[src/rtl/prod_acc.sv]
// prod_acc: accumulates groups of N unsigned 16-bit products from the array
// multiplier and presents each group sum on a held valid/ready output.
// Accumulation of the next group overlaps with a stalled consumer; only the
// product that would complete the next group waits for the held result.
// Optional feature: define PROD_ACC_SAT_EN for saturating accumulation with a
// per-group overflow flag. Without it the sum wraps and ovf is tied low.
module prod_acc #(
  parameter int ACC_W = 24,
  parameter int N     = 8
) (
  input  logic             clk,
  input  logic             rst,
  input  logic [15:0]      prod_in,
  input  logic             in_valid,
  output logic             in_ready,
  input  logic             clear,
  output logic [ACC_W-1:0] acc_out,
  output logic             out_valid,
  input  logic             out_ready,
  output logic             ovf,
  output logic             busy
);

  localparam int CNT_W = (N > 1) ? $clog2(N) : 1;
  localparam int SUM_W = ACC_W + 1;
  localparam logic [CNT_W-1:0] LAST = CNT_W'(N - 1);

  logic [ACC_W-1:0] acc_p0;
  logic [CNT_W-1:0] cnt_p0;
  logic [ACC_W-1:0] res_p1;
  logic             vld_p1;
  logic [ACC_W-1:0] sum_nxt;
  logic             last;
  logic             accept;

`ifdef PROD_ACC_SAT_EN
  logic aovf_p0;
  logic rovf_p1;
  logic carry_nxt;

  // Returns {carry, sum}; on carry the sum clamps to all ones.
  function automatic logic [SUM_W-1:0] sat_add(input logic [ACC_W-1:0] a,
                                               input logic [15:0]      p);
    logic [SUM_W-1:0] s;
    s = {1'b0, a} + SUM_W'(p);
    if (s[ACC_W]) sat_add = {1'b1, {ACC_W{1'b1}}};
    else          sat_add = s;
  endfunction
`else
  // Plain modulo-2^ACC_W accumulation.
  function automatic logic [ACC_W-1:0] wrap_add(input logic [ACC_W-1:0] a,
                                                input logic [15:0]      p);
    wrap_add = a + ACC_W'(p);
  endfunction
`endif

  assign last     = (cnt_p0 == LAST);
  assign in_ready = !rst && !clear && !(last && vld_p1 && !out_ready);
  assign accept   = in_valid && in_ready;
  assign busy     = (cnt_p0 != '0);
  assign acc_out  = res_p1;
  assign out_valid = vld_p1;

  // Next running sum for the product being offered this cycle.
  always_comb begin
`ifdef PROD_ACC_SAT_EN
    {carry_nxt, sum_nxt} = sat_add(acc_p0, prod_in);
`else
    sum_nxt = wrap_add(acc_p0, prod_in);
`endif
  end

  // Stage 0 -> 1 boundary: accumulate, close groups into the held result.
  always_ff @(posedge clk) begin
    if (rst) begin
      acc_p0 <= '0;
      cnt_p0 <= '0;
      res_p1 <= '0;
      vld_p1 <= 1'b0;
    end else begin
      if (vld_p1 && out_ready) vld_p1 <= 1'b0;
      if (clear) begin
        acc_p0 <= '0;
        cnt_p0 <= '0;
      end else if (accept) begin
        if (last) begin
          res_p1 <= sum_nxt;
          vld_p1 <= 1'b1;
          acc_p0 <= '0;
          cnt_p0 <= '0;
        end else begin
          acc_p0 <= sum_nxt;
          cnt_p0 <= cnt_p0 + 1'b1;
        end
      end
    end
  end

`ifdef PROD_ACC_SAT_EN
  // Sticky per-group saturation flag and the flag published with each result.
  always_ff @(posedge clk) begin
    if (rst) begin
      aovf_p0 <= 1'b0;
      rovf_p1 <= 1'b0;
    end else if (clear) begin
      aovf_p0 <= 1'b0;
    end else if (accept) begin
      if (last) begin
        rovf_p1 <= aovf_p0 | carry_nxt;
        aovf_p0 <= 1'b0;
      end else begin
        aovf_p0 <= aovf_p0 | carry_nxt;
      end
    end
  end

  assign ovf = rovf_p1;
`else
  assign ovf = 1'b0;
`endif

endmodule

[config.mk]
export PLATFORM = ihp-sg13g2
export DESIGN_NAME = prod_acc
export DESIGN_NICKNAME = d
export VERILOG_FILES = /design/src/rtl/prod_acc.sv
export SDC_FILE = /design/constraint.sdc
export NUM_CORES = 1
export LEC_CHECK = 0
export BUFFER_PORTS_ARGS = -buffer_cell sg13g2_buf_2
export CORE_ASPECT_RATIO = 1.2
export CORE_MARGIN = 22
export CORE_UTILIZATION = 43
export CTS_CLUSTER_DIAMETER = 50
export DETAILED_ROUTE_END_ITERATION = 10
export PLACE_DENSITY_LB_ADDON = 0.15
export SYNTH_ARGS = -nofsm -noshare
export SYNTH_HDL_FRONTEND = slang
export SYNTH_SLANG_ARGS = --single-unit
[constraint.sdc]
create_clock -name clk -period 2.7 [get_ports clk]
set_clock_uncertainty 0.15 [all_clocks]
set_input_delay 0.135 -clock clk [delete_from_list [all_inputs] [get_ports clk]]
set_output_delay 0.135 -clock clk [all_outputs]
set_load 0.02 [all_outputs]
Word level (Yosys, flattened, before mapping)
Cells that the tools add are included.
{ "classes": {"mux": 6, "eq_ne": 1, "n_addsub": 2, "reduce_logical": 13, "n_bitwise": 1} }
{ "ops": {"columns": ["cell", "count"], "rows": [
  ["24-bit by 16-bit adder with 24-bit output", 1],
  ["24-bit 2-to-1 mux", 1],
  ["1-bit logical AND", 6],
  ["1-bit zero test", 4],
  ["1-bit 2-to-1 mux", 4],
  ["3-bit by 1-bit adder with 3-bit output, second input constant", 1],
  ["3-bit equality test, second input constant", 1],
  ["3-bit 2-to-1 mux", 1],
  ["3-bit AND reduction", 1],
  ["3-bit nonzero test", 1],
  ["2-bit OR reduction", 1],
  ["1-bit inverter", 1]
]} }
{ "word_totals": {"ff_bits": 52, "wordCells": 27, "output_inout_bits": 28, "inputBits": 21} }

Logic depth before layout (Yosys ltp)
Gate-level depths: netlist of the first run.
{ "depth": {"ltp_word": 8, "mapped_depth": 12, "depth_no_buf": 9} }

Least setup slack after synthesis of the first run
No wires, ideal clock.
{ "synth_timing": {"path_kind": "flip-flop to flip-flop", "from": "reg acc_p0[0]", "to": "reg acc_p0[19]", "period_less_slack_ns": 1.909, "path_stages_with_launch": 13, "required_ns": 2.429, "n_path_buf": 3, "slack_ns": 0.791, "setup_time_ns": 0.121, "t_arrival_ns": 1.637, "path_cell_list": "dfrbpq_1 a22oi_1 o21ai_1 nand3b_1 buf_4 and3_1 nor4_2 a22oi_1 buf_4 o21ai_1 buf_8 a221oi_1 or3_1"} }
{ "synth_via": {"elab_chain_len": 2} }
{ "synth_rtl": {"columns": ["item", "line_no", "text"], "rows": [
  ["from (decl)", "28", "logic [ACC_W-1:0] acc_p0;"],
  ["from (signal assigned)", "92", "acc_p0 <= sum_nxt;"],
  ["24-bit by 16-bit adder with 24-bit output", "53", "wrap_add = a + ACC_W'(p);"],
  ["24-bit 2-to-1 mux", "86", "if (last) begin"]
]} }
Every way passes these cells.
A chain may end at the register's enable or synchronous reset.

Final worst setup path of the first run
{ "layout_timing": {"from": "reg acc_p0[1]", "to": "reg acc_p0[20]"} }
Same word-level chain as after synthesis.

==> results of run 1 <==
layout make-up:
cell class	count	area share, %
clock buffers	9	1.69
clock inverters	4	0.282
inverters	11	0.776
multi-input cells	395	50.1
flip-flops and latches	52	33.0
tie cells	53	4.99
repair buffers	84	9.13
state kept, by name (all words and copies together), names as in the netlist:
register and flops:
acc_out 24, acc_p0 24, cnt_p0 3, out_valid 1
power by group through the flow:
stage | combinational [W] | sequential, W | clock (W)
finish | 0.000121 | 0.00105 | 0.000305
global route | 0.000135 | 0.00105 | 0.000350
CTS | 0.000120 | 0.00105 | 0.000319
detailed placement | 0.000119 | 0.00107 | 0
global placement | 0.000116 | 0.00107 | 0
floorplan | 0.0000903 | 0.00106 | 0
cell usage in the layout (no fill, tap or decap), drive strengths merged, types with 14 or more instances in the layout:
cell	instances
o21ai	39
nand4	15
xnor2	22
a21oi	31
dfrbpq	52
tiehi	52
a22oi	15
nor2	54
inv	15
nand3	35
nand2	46
nor3	28
and2	15
nand2b	14
buf	92
worst min-delay path by stage:
stage	end	cells after the start
2_1_floorplan	out_valid$_SDFF_PP0_	3
3_3_place_gp	acc_out[16]$_SDFFE_PP0P_	2
3_5_place_dp	acc_out[11]$_SDFFE_PP0P_	2
4_1_cts	acc_out[0]$_SDFFE_PP0P_	4
5_1_grt	acc_out[0]$_SDFFE_PP0P_	4
6_report	acc_out[0]$_SDFFE_PP0P_	4
stage by stage:
step           hold WS (ns)  util, %  power, W  std cells
2_1_floorplan         0.135        -   0.00115        561
3_3_place_gp          0.126     47.7   0.00118        594
5_1_grt              0.0261     48.8   0.00153        608
3_5_place_dp          0.132     47.7   0.00118        594
6_report             0.0382     48.8   0.00148        608
4_1_cts              0.0123     48.8   0.00149        608
per-layer routing:
metal   part of all wire [%]  global-route usage (%)  routed length, um
Metal5                     0                       0                  0
Metal4                   3.7                  0.0311                544
Metal3                    41                    9.89               6030
Metal2                    55                    18.2               8050
worst max-delay path: cells and delay by family (launching register included):
kind            cells  cell delay [ns]
compound gates      5             0.76
buf+inv             2             0.30
flops               1             0.23
simple gates        4             0.66
cell families (layout without fill, tap and decap cells):
family / after synthesis / in the layout / share of synthesized area (%)
AO/OA/AOI/OAI: 99 / 99 / 14.0
XOR/XNOR: 29 / 29 / 6.01
AND/OR/NAND/NOR: 265 / 265 / 34.6
buffers and inverters: 61 / 108 / 8.29
flip-flops: 52 / 52 / 36.4
multiplexers: 2 / 2 / 0.518
other: 2 / 53 / 0.207
==> summary.md, run 1 <==
| Metric | Value |
|---|---|
| Sequential cell area | `0.00255 mm^2` |
| Startpoint type of the worst setup path | `flop` |
| Slowest-stage cell, CP | `nor4_2` |
| Die Height | `184 um` |
| Setup-failing EPs final | `0` |
| Core outline area | `~0.016 mm^2` |
| Fin. max-slew vios | `0` |
| Initial drt markers | `239` |
| Fillers | `a little over 1000` |
| Period utilization | `a little over four fifths` |
| Post-Synthesis Cells | `510` |
| Synth top area cells | `dfrbpq_1 (36%), nor2_1 (5.6%), o21ai_1 (5.1%), nand2_1 (4.7%), xnor2_1 (4.6%)` |
| Status | `finished, final reports clean` |
| CP Max Fanout | `8` |
| # H-tree levels | `3` |
| Tapcells | `0` |
| Sequential share of the synthesized area | `36.4%` |
| HP Start | `prod_in[0]` |
| Clock share of power | `around 21%` |
| Routed len/inst | `24.1 um` |
| Avg Inst Size Synth | `between 10 and 15 um^2` |
| DRC | `0` |
| Critical path endpoint | `acc_p0[20]$_SDFFE_PP0P_` |
| Setup ws final | `between 0.4 and 0.5 ns` |
| Max stage delay on crit path | `0.24 ns` |
| CTS Buf Count | `9` |
| Area post-placement | `around 0.0075 mm^2` |
| Maximum vdd ir drop | `about 1.8 mV` |
| Fmax | `444 MHz` |
| Full die area | `0.0295 mm^2` |
| Synth area leader | `dfrbpq_1` |
| CTS root buffer | `buf_4` |
| Final antenna-violating net count | `0` |
| Count leader, synth | `nor2_1` |
| Die X | `approximately 160 um` |
| CTS tree | `built` |
| P_leak | `around 520 nW` |
| I/O pin cnt | `49` |
| MaxCap Viol Count | `0` |
| Crit path launch | `acc_p0[1]$_SDFFE_PP0P_` |
| Vias | `3756` |
| GPL Wtd Cong | `0.508` |
| Post-CTS Setup Bufs | `0` |
| Crit path required time | `2.66 ns` |
| Clock-pin transition on the worst setup and hold timing paths | `0.05 ns` |
| Multi-input gate area | `0.00386 mm^2` |
| Share of the synthesized area in the top cell type | `36.4%` |
| Total global routing overflow | `0` |
| Vias in the first global route | `3555` |
| Critical path class | `reg -> reg` |
| Register bit total from synthesis | `52` |
| Period minus WS final | `between 2 and 2.5 ns` |
| Initial antenna violation count | `0` |
| Worst r2r dst | `acc_p0[20]$_SDFFE_PP0P_` |
| Switching share of power | `17.7%` |
| Final wirelength | `around 15 mm` |
| Starting Density | `44.3%` |
| Worst-margin pin slew | `0.375 ns` |
| Total GRT Usage | `6.78%` |
| N_diodes | `0` |
| Longest Clk Path Bufs | `2` |
| Area grow syn2layout | `10.1%` |
| Library cells used by synthesis | `33` |
| Register-to-register setup slack | `0.45 ns` |
| Hold Fails Final Rpt | `0` |
| Worst path cell trace | `a22oi_1 -> nor3_1 -> o21ai_1 -> and3_1 -> nor4_2 -> a22oi_1 -> o21ai_1 -> buf_1 -> buf_1 -> a21oi_1 -> nor4_2` |
| Router iterations before antenna repair | `4` |
| Post-Syn Area | `about 0.007 mm^2` |
| Worst-Skew Late Latency | `0.25 ns` |
| Dpl hpwl | `between 10 and 15 mm` |
| Place WS | `between 0.4 and 0.5 ns` |
| Worst Setup End Kind | `flop` |
| Switching power | `0.000262 W` |
| Rows | `36` |
| Combinational Power Share | `8.2%` |
| Vias per cell | `just over 6` |
| Worst min path class | `in -> reg` |
| Pwr per Cell Area | `approximately 190 mW/mm^2` |
| Post-CTS sizing | `0` |
| Worst R2R Start | `acc_p0[1]$_SDFFE_PP0P_` |
| YS warnings | `1` |
| Hold bufs inserted after CTS | `1` |
| Synth Flop Type | `dfrbpq_1` |
| Cell internal pwr | `0.00121 W` |
| Register share of total power | `71.1%` |
| Reg2reg path depth | `11` |
| Pins over their fanout limit | `0` |
| Post-route cell area | `around 0.0077 mm^2` |
| Nets | `627` |
| I/O Buffers | `47` |
| CTS sink cnt | `52` |
| RSZ-0062 raised after global routing | `no` |
| Top cell types by occurrence after synthesis | `nor2_1 (54), dfrbpq_1 (52), nand2_1 (45)` |
| Critical path arrival | `2.21 ns` |
| Relative slew slack | `85.0%` |
| Setup tns final | `0 ns` |
| First-pass GRT wire length | `22.8 mm` |
| Layout cell share with drive strength beyond 1 | `9.70%` |
| Largest net degree at the start of global routing | `9` |
No activity file was read; power rests on OpenSTA's default activity.
==> run 2: changes to the inputs <==
- clock period: 2.7 -> 2.13 ns (I/O delays scaled with it)
==> run 2 against run 1 <==
Net effect:
- critical path depth increased by 1
- setup slack got worse by 0.35 ns
- register-to-register slack got worse by 0.27 ns
- final cell count increased by 3.5%
==> summary.md, run 2 (synthesis gave the netlist of run 1 again) <==
| Metric | Value |
|---|---|
| Status | `finished, final reports clean` |
| Router iterations before antenna repair | `4 (unchanged)` |
| Setup-failing EPs final | `0 (unchanged)` |
| Max stage delay on crit path | `0.36 ns (+0.12 ns)` |
| CP Max Fanout | `5 (-3)` |
| Worst path most repeated cell | `o21ai_1` |
| Worst Setup End Kind | `flop` |
| DR WL Metal4 | `588 um (+8.1%)` |
| Nets | `648 (+3.3%)` |
| Initial drt markers | `271 (+13%)` |
| GPL Wtd Cong | `0.507 (-0.26%)` |
| CTS root buffer | `buf_4` |
| WHS | `0.0303 ns (-0.00792 ns)` |
| CTS Buf Count | `9 (unchanged)` |
| Starting Density | `44.3% (unchanged)` |
| Hold depth | `4 (unchanged)` |
| Dpl hpwl | `11.8 mm (+1.8%)` |
| Vias | `3771 (+0.40%)` |
| Core outline area | `0.0158 mm^2 (unchanged)` |
| Critical path class | `in -> reg` |
| Total global routing overflow | `0 (unchanged)` |
| Final core occ | `50.1% (+1.4 points)` |
| Post-route cell area | `0.00793 mm^2 (+2.8%)` |
| Pins over their fanout limit | `0 (unchanged)` |
| Final antenna-violating net count | `0 (unchanged)` |
| I/O pin cnt | `49 (unchanged)` |
| Layout cell share with drive strength beyond 1 | `11.4% (+1.7 points)` |
| First-pass GRT wire length | `23.4 mm (+3.0%)` |
| Routed length on Metal3 | `6.30 mm (+4.4%)` |
| Routed len/inst | `23.8 um (-1.2%)` |
| Hold Fails Final Rpt | `0 (unchanged)` |
| Wire length on Metal2 | `8.06 mm (+0.14%)` |
| P_leak | `520 nW (-0.20%)` |
| N_diodes | `0 (unchanged)` |
| Area post-placement | `0.00761 mm^2 (+0.87%)` |
| Final wirelength | `14.9 mm (+2.2%)` |
| Worst path cell trace | `dlygate4sd3_1 -> buf_2 -> a22oi_1 -> nor3_2 -> o21ai_1 -> buf_1 -> a21oi_1 -> o21ai_1 -> a221oi_1 -> nand3b_1 -> or4_1 -> nand3_1` |
| Full die area | `0.0295 mm^2 (unchanged)` |
| DRC | `0 (unchanged)` |
| Relative slew slack | `90.1% (+5.0 points)` |
| Worst min path class | `in -> reg` |
| Vias in the first global route | `3676 (+3.4%)` |
| Startpoint type of the worst setup path | `primary input` |
| MaxCap Viol Count | `0 (unchanged)` |
| Pwr per Cell Area | `238 mW/mm^2 (+24%)` |
| Vias per cell | `6.00 (-3.0%)` |
| Crit path required time | `2.10 ns (-0.56 ns)` |
| DP Cell Count | `602 (+1.3%)` |
| Longest Clk Path Bufs | `2 (unchanged)` |
| Rows | `36 (unchanged)` |
| I/O Buffers | `47 (unchanged)` |
| Hold EP | `acc_p0[6]$_SDFFE_PP0P_` |
| Tapcells | `0 (unchanged)` |
| Worst r2r dst | `acc_out[19]$_SDFFE_PP0P_` |
| Setup tns final | `0 ns (unchanged)` |
| Worst-Skew Late Latency | `0.25 ns (about the same)` |
| Fin. max-slew vios | `0 (unchanged)` |
| Period minus WS final | `2.03 ns` |
| Total GRT Usage | `6.98% (+0.20 points)` |
| Reg2reg path depth | `12 (+1)` |
| Critical path arrival | `2.00 ns (-0.21 ns)` |
| Commonest non-fill, non-tap cell in the layout | `buf_2` |
| Non-filler cells, final | `629 (+3.5%)` |
| # H-tree levels | `3 (unchanged)` |
| HP Start | `prod_in[6]` |
| CTS sink cnt | `52 (unchanged)` |
| Register-to-register setup slack | `0.18 ns (-0.27 ns)` |
| Slowest-stage cell, CP | `dlygate4sd3_1` |
| Initial antenna violation count | `0 (unchanged)` |
| Die X | `161 um (unchanged)` |
| Die Height | `184 um (unchanged)` |
| Worst R2R Start | `acc_p0[5]$_SDFFE_PP0P_` |
| Area grow syn2layout | `13.2%` |
| CTS tree | `built` |
| Largest net degree at the start of global routing | `9 (unchanged)` |
| Maximum vdd ir drop | `4.10 mV (+130%)` |
| Worst-margin pin slew | `0.249 ns (-0.126 ns)` |
| Fmax | `492 MHz` |
| Most frequent cells in the layout | `buf_2 (56), nor2_1 (54), dfrbpq_1 (52), tiehi (52), nand2_1 (45)` |
| Clock-pin transition on the worst setup and hold timing paths | `0.05 ns (about the same)` |
| Period utilization | `between 90% and 100%` |
[run 2: area by class of cell]
type | count | area, um^2
Inverter | 11 | 59.9
Clock inverter | 4 | 21.8
Multi-Input combinational cell | 395 | 3880
Clock buffer | 9 | 131
Fill cell | 952 | 7880
Timing Repair Buffer | 105 | 905
Tie cell | 53 | 385
Sequential cell | 52 | 2550
[run 2: power by group]
group	switching [W]	internal [W]
registers	0.00000653	0.00132
clock network	0.000228	0.000162
logic	0.000104	0.0000591
total	0.000338	0.00154
[run 2: timing repair]
item	CTS	global route
hold endpoints to repair	6	0
gates resized for setup	0	5
hold buffers	3	0
setup buffers	0	11
endpoints found under the setup margin	0	21
[run 2: metal layers]
| layer | GRT usage, % | part of all wire, % |
|---|---|---|
| Metal2 | 18.8 | 54 |
| Metal3 | 10.2 | 42 |
| Metal4 | 0 | 3.9 |
| Metal5 | 0 | 0 |
[run 2: critical path: cells and delay by family]
family	cells	cell delay (ns)
simple gates	4	0.53
compound gates	5	0.76
buf+inv	3	0.61
[run 2: how the worst max path moves through the flow]
stage / cells past startpoint / start / slack [ns] / end
2_1_floorplan: 12 / acc_p0[0]$_SDFFE_PP0P_ / 0.22 / acc_p0[19]$_SDFFE_PP0P_
3_3_place_gp: 10 / acc_p0[0]$_SDFFE_PP0P_ / 0.12 / acc_p0[23]$_SDFFE_PP0P_
3_5_place_dp: 10 / acc_p0[5]$_SDFFE_PP0P_ / 0.05 / acc_p0[23]$_SDFFE_PP0P_
4_1_cts: 12 / prod_in[0] / 0.0007 / acc_p0[23]$_SDFFE_PP0P_
5_1_grt: 13 / prod_in[0] / -0.006 / acc_out[15]$_SDFFE_PP0P_
6_report: 12 / prod_in[0] / 0.1 / acc_p0[12]$_SDFFE_PP0P_
[run 2: through the flow]
step / power [W] / worst slack, ns
6_report: 0.00188 / 0.0995
5_1_grt: 0.00196 / -0.00574
4_1_cts: 0.00190 / 0.000712
3_5_place_dp: 0.00150 / 0.0455
3_3_place_gp: 0.00150 / 0.116
2_1_floorplan: 0.00146 / 0.221
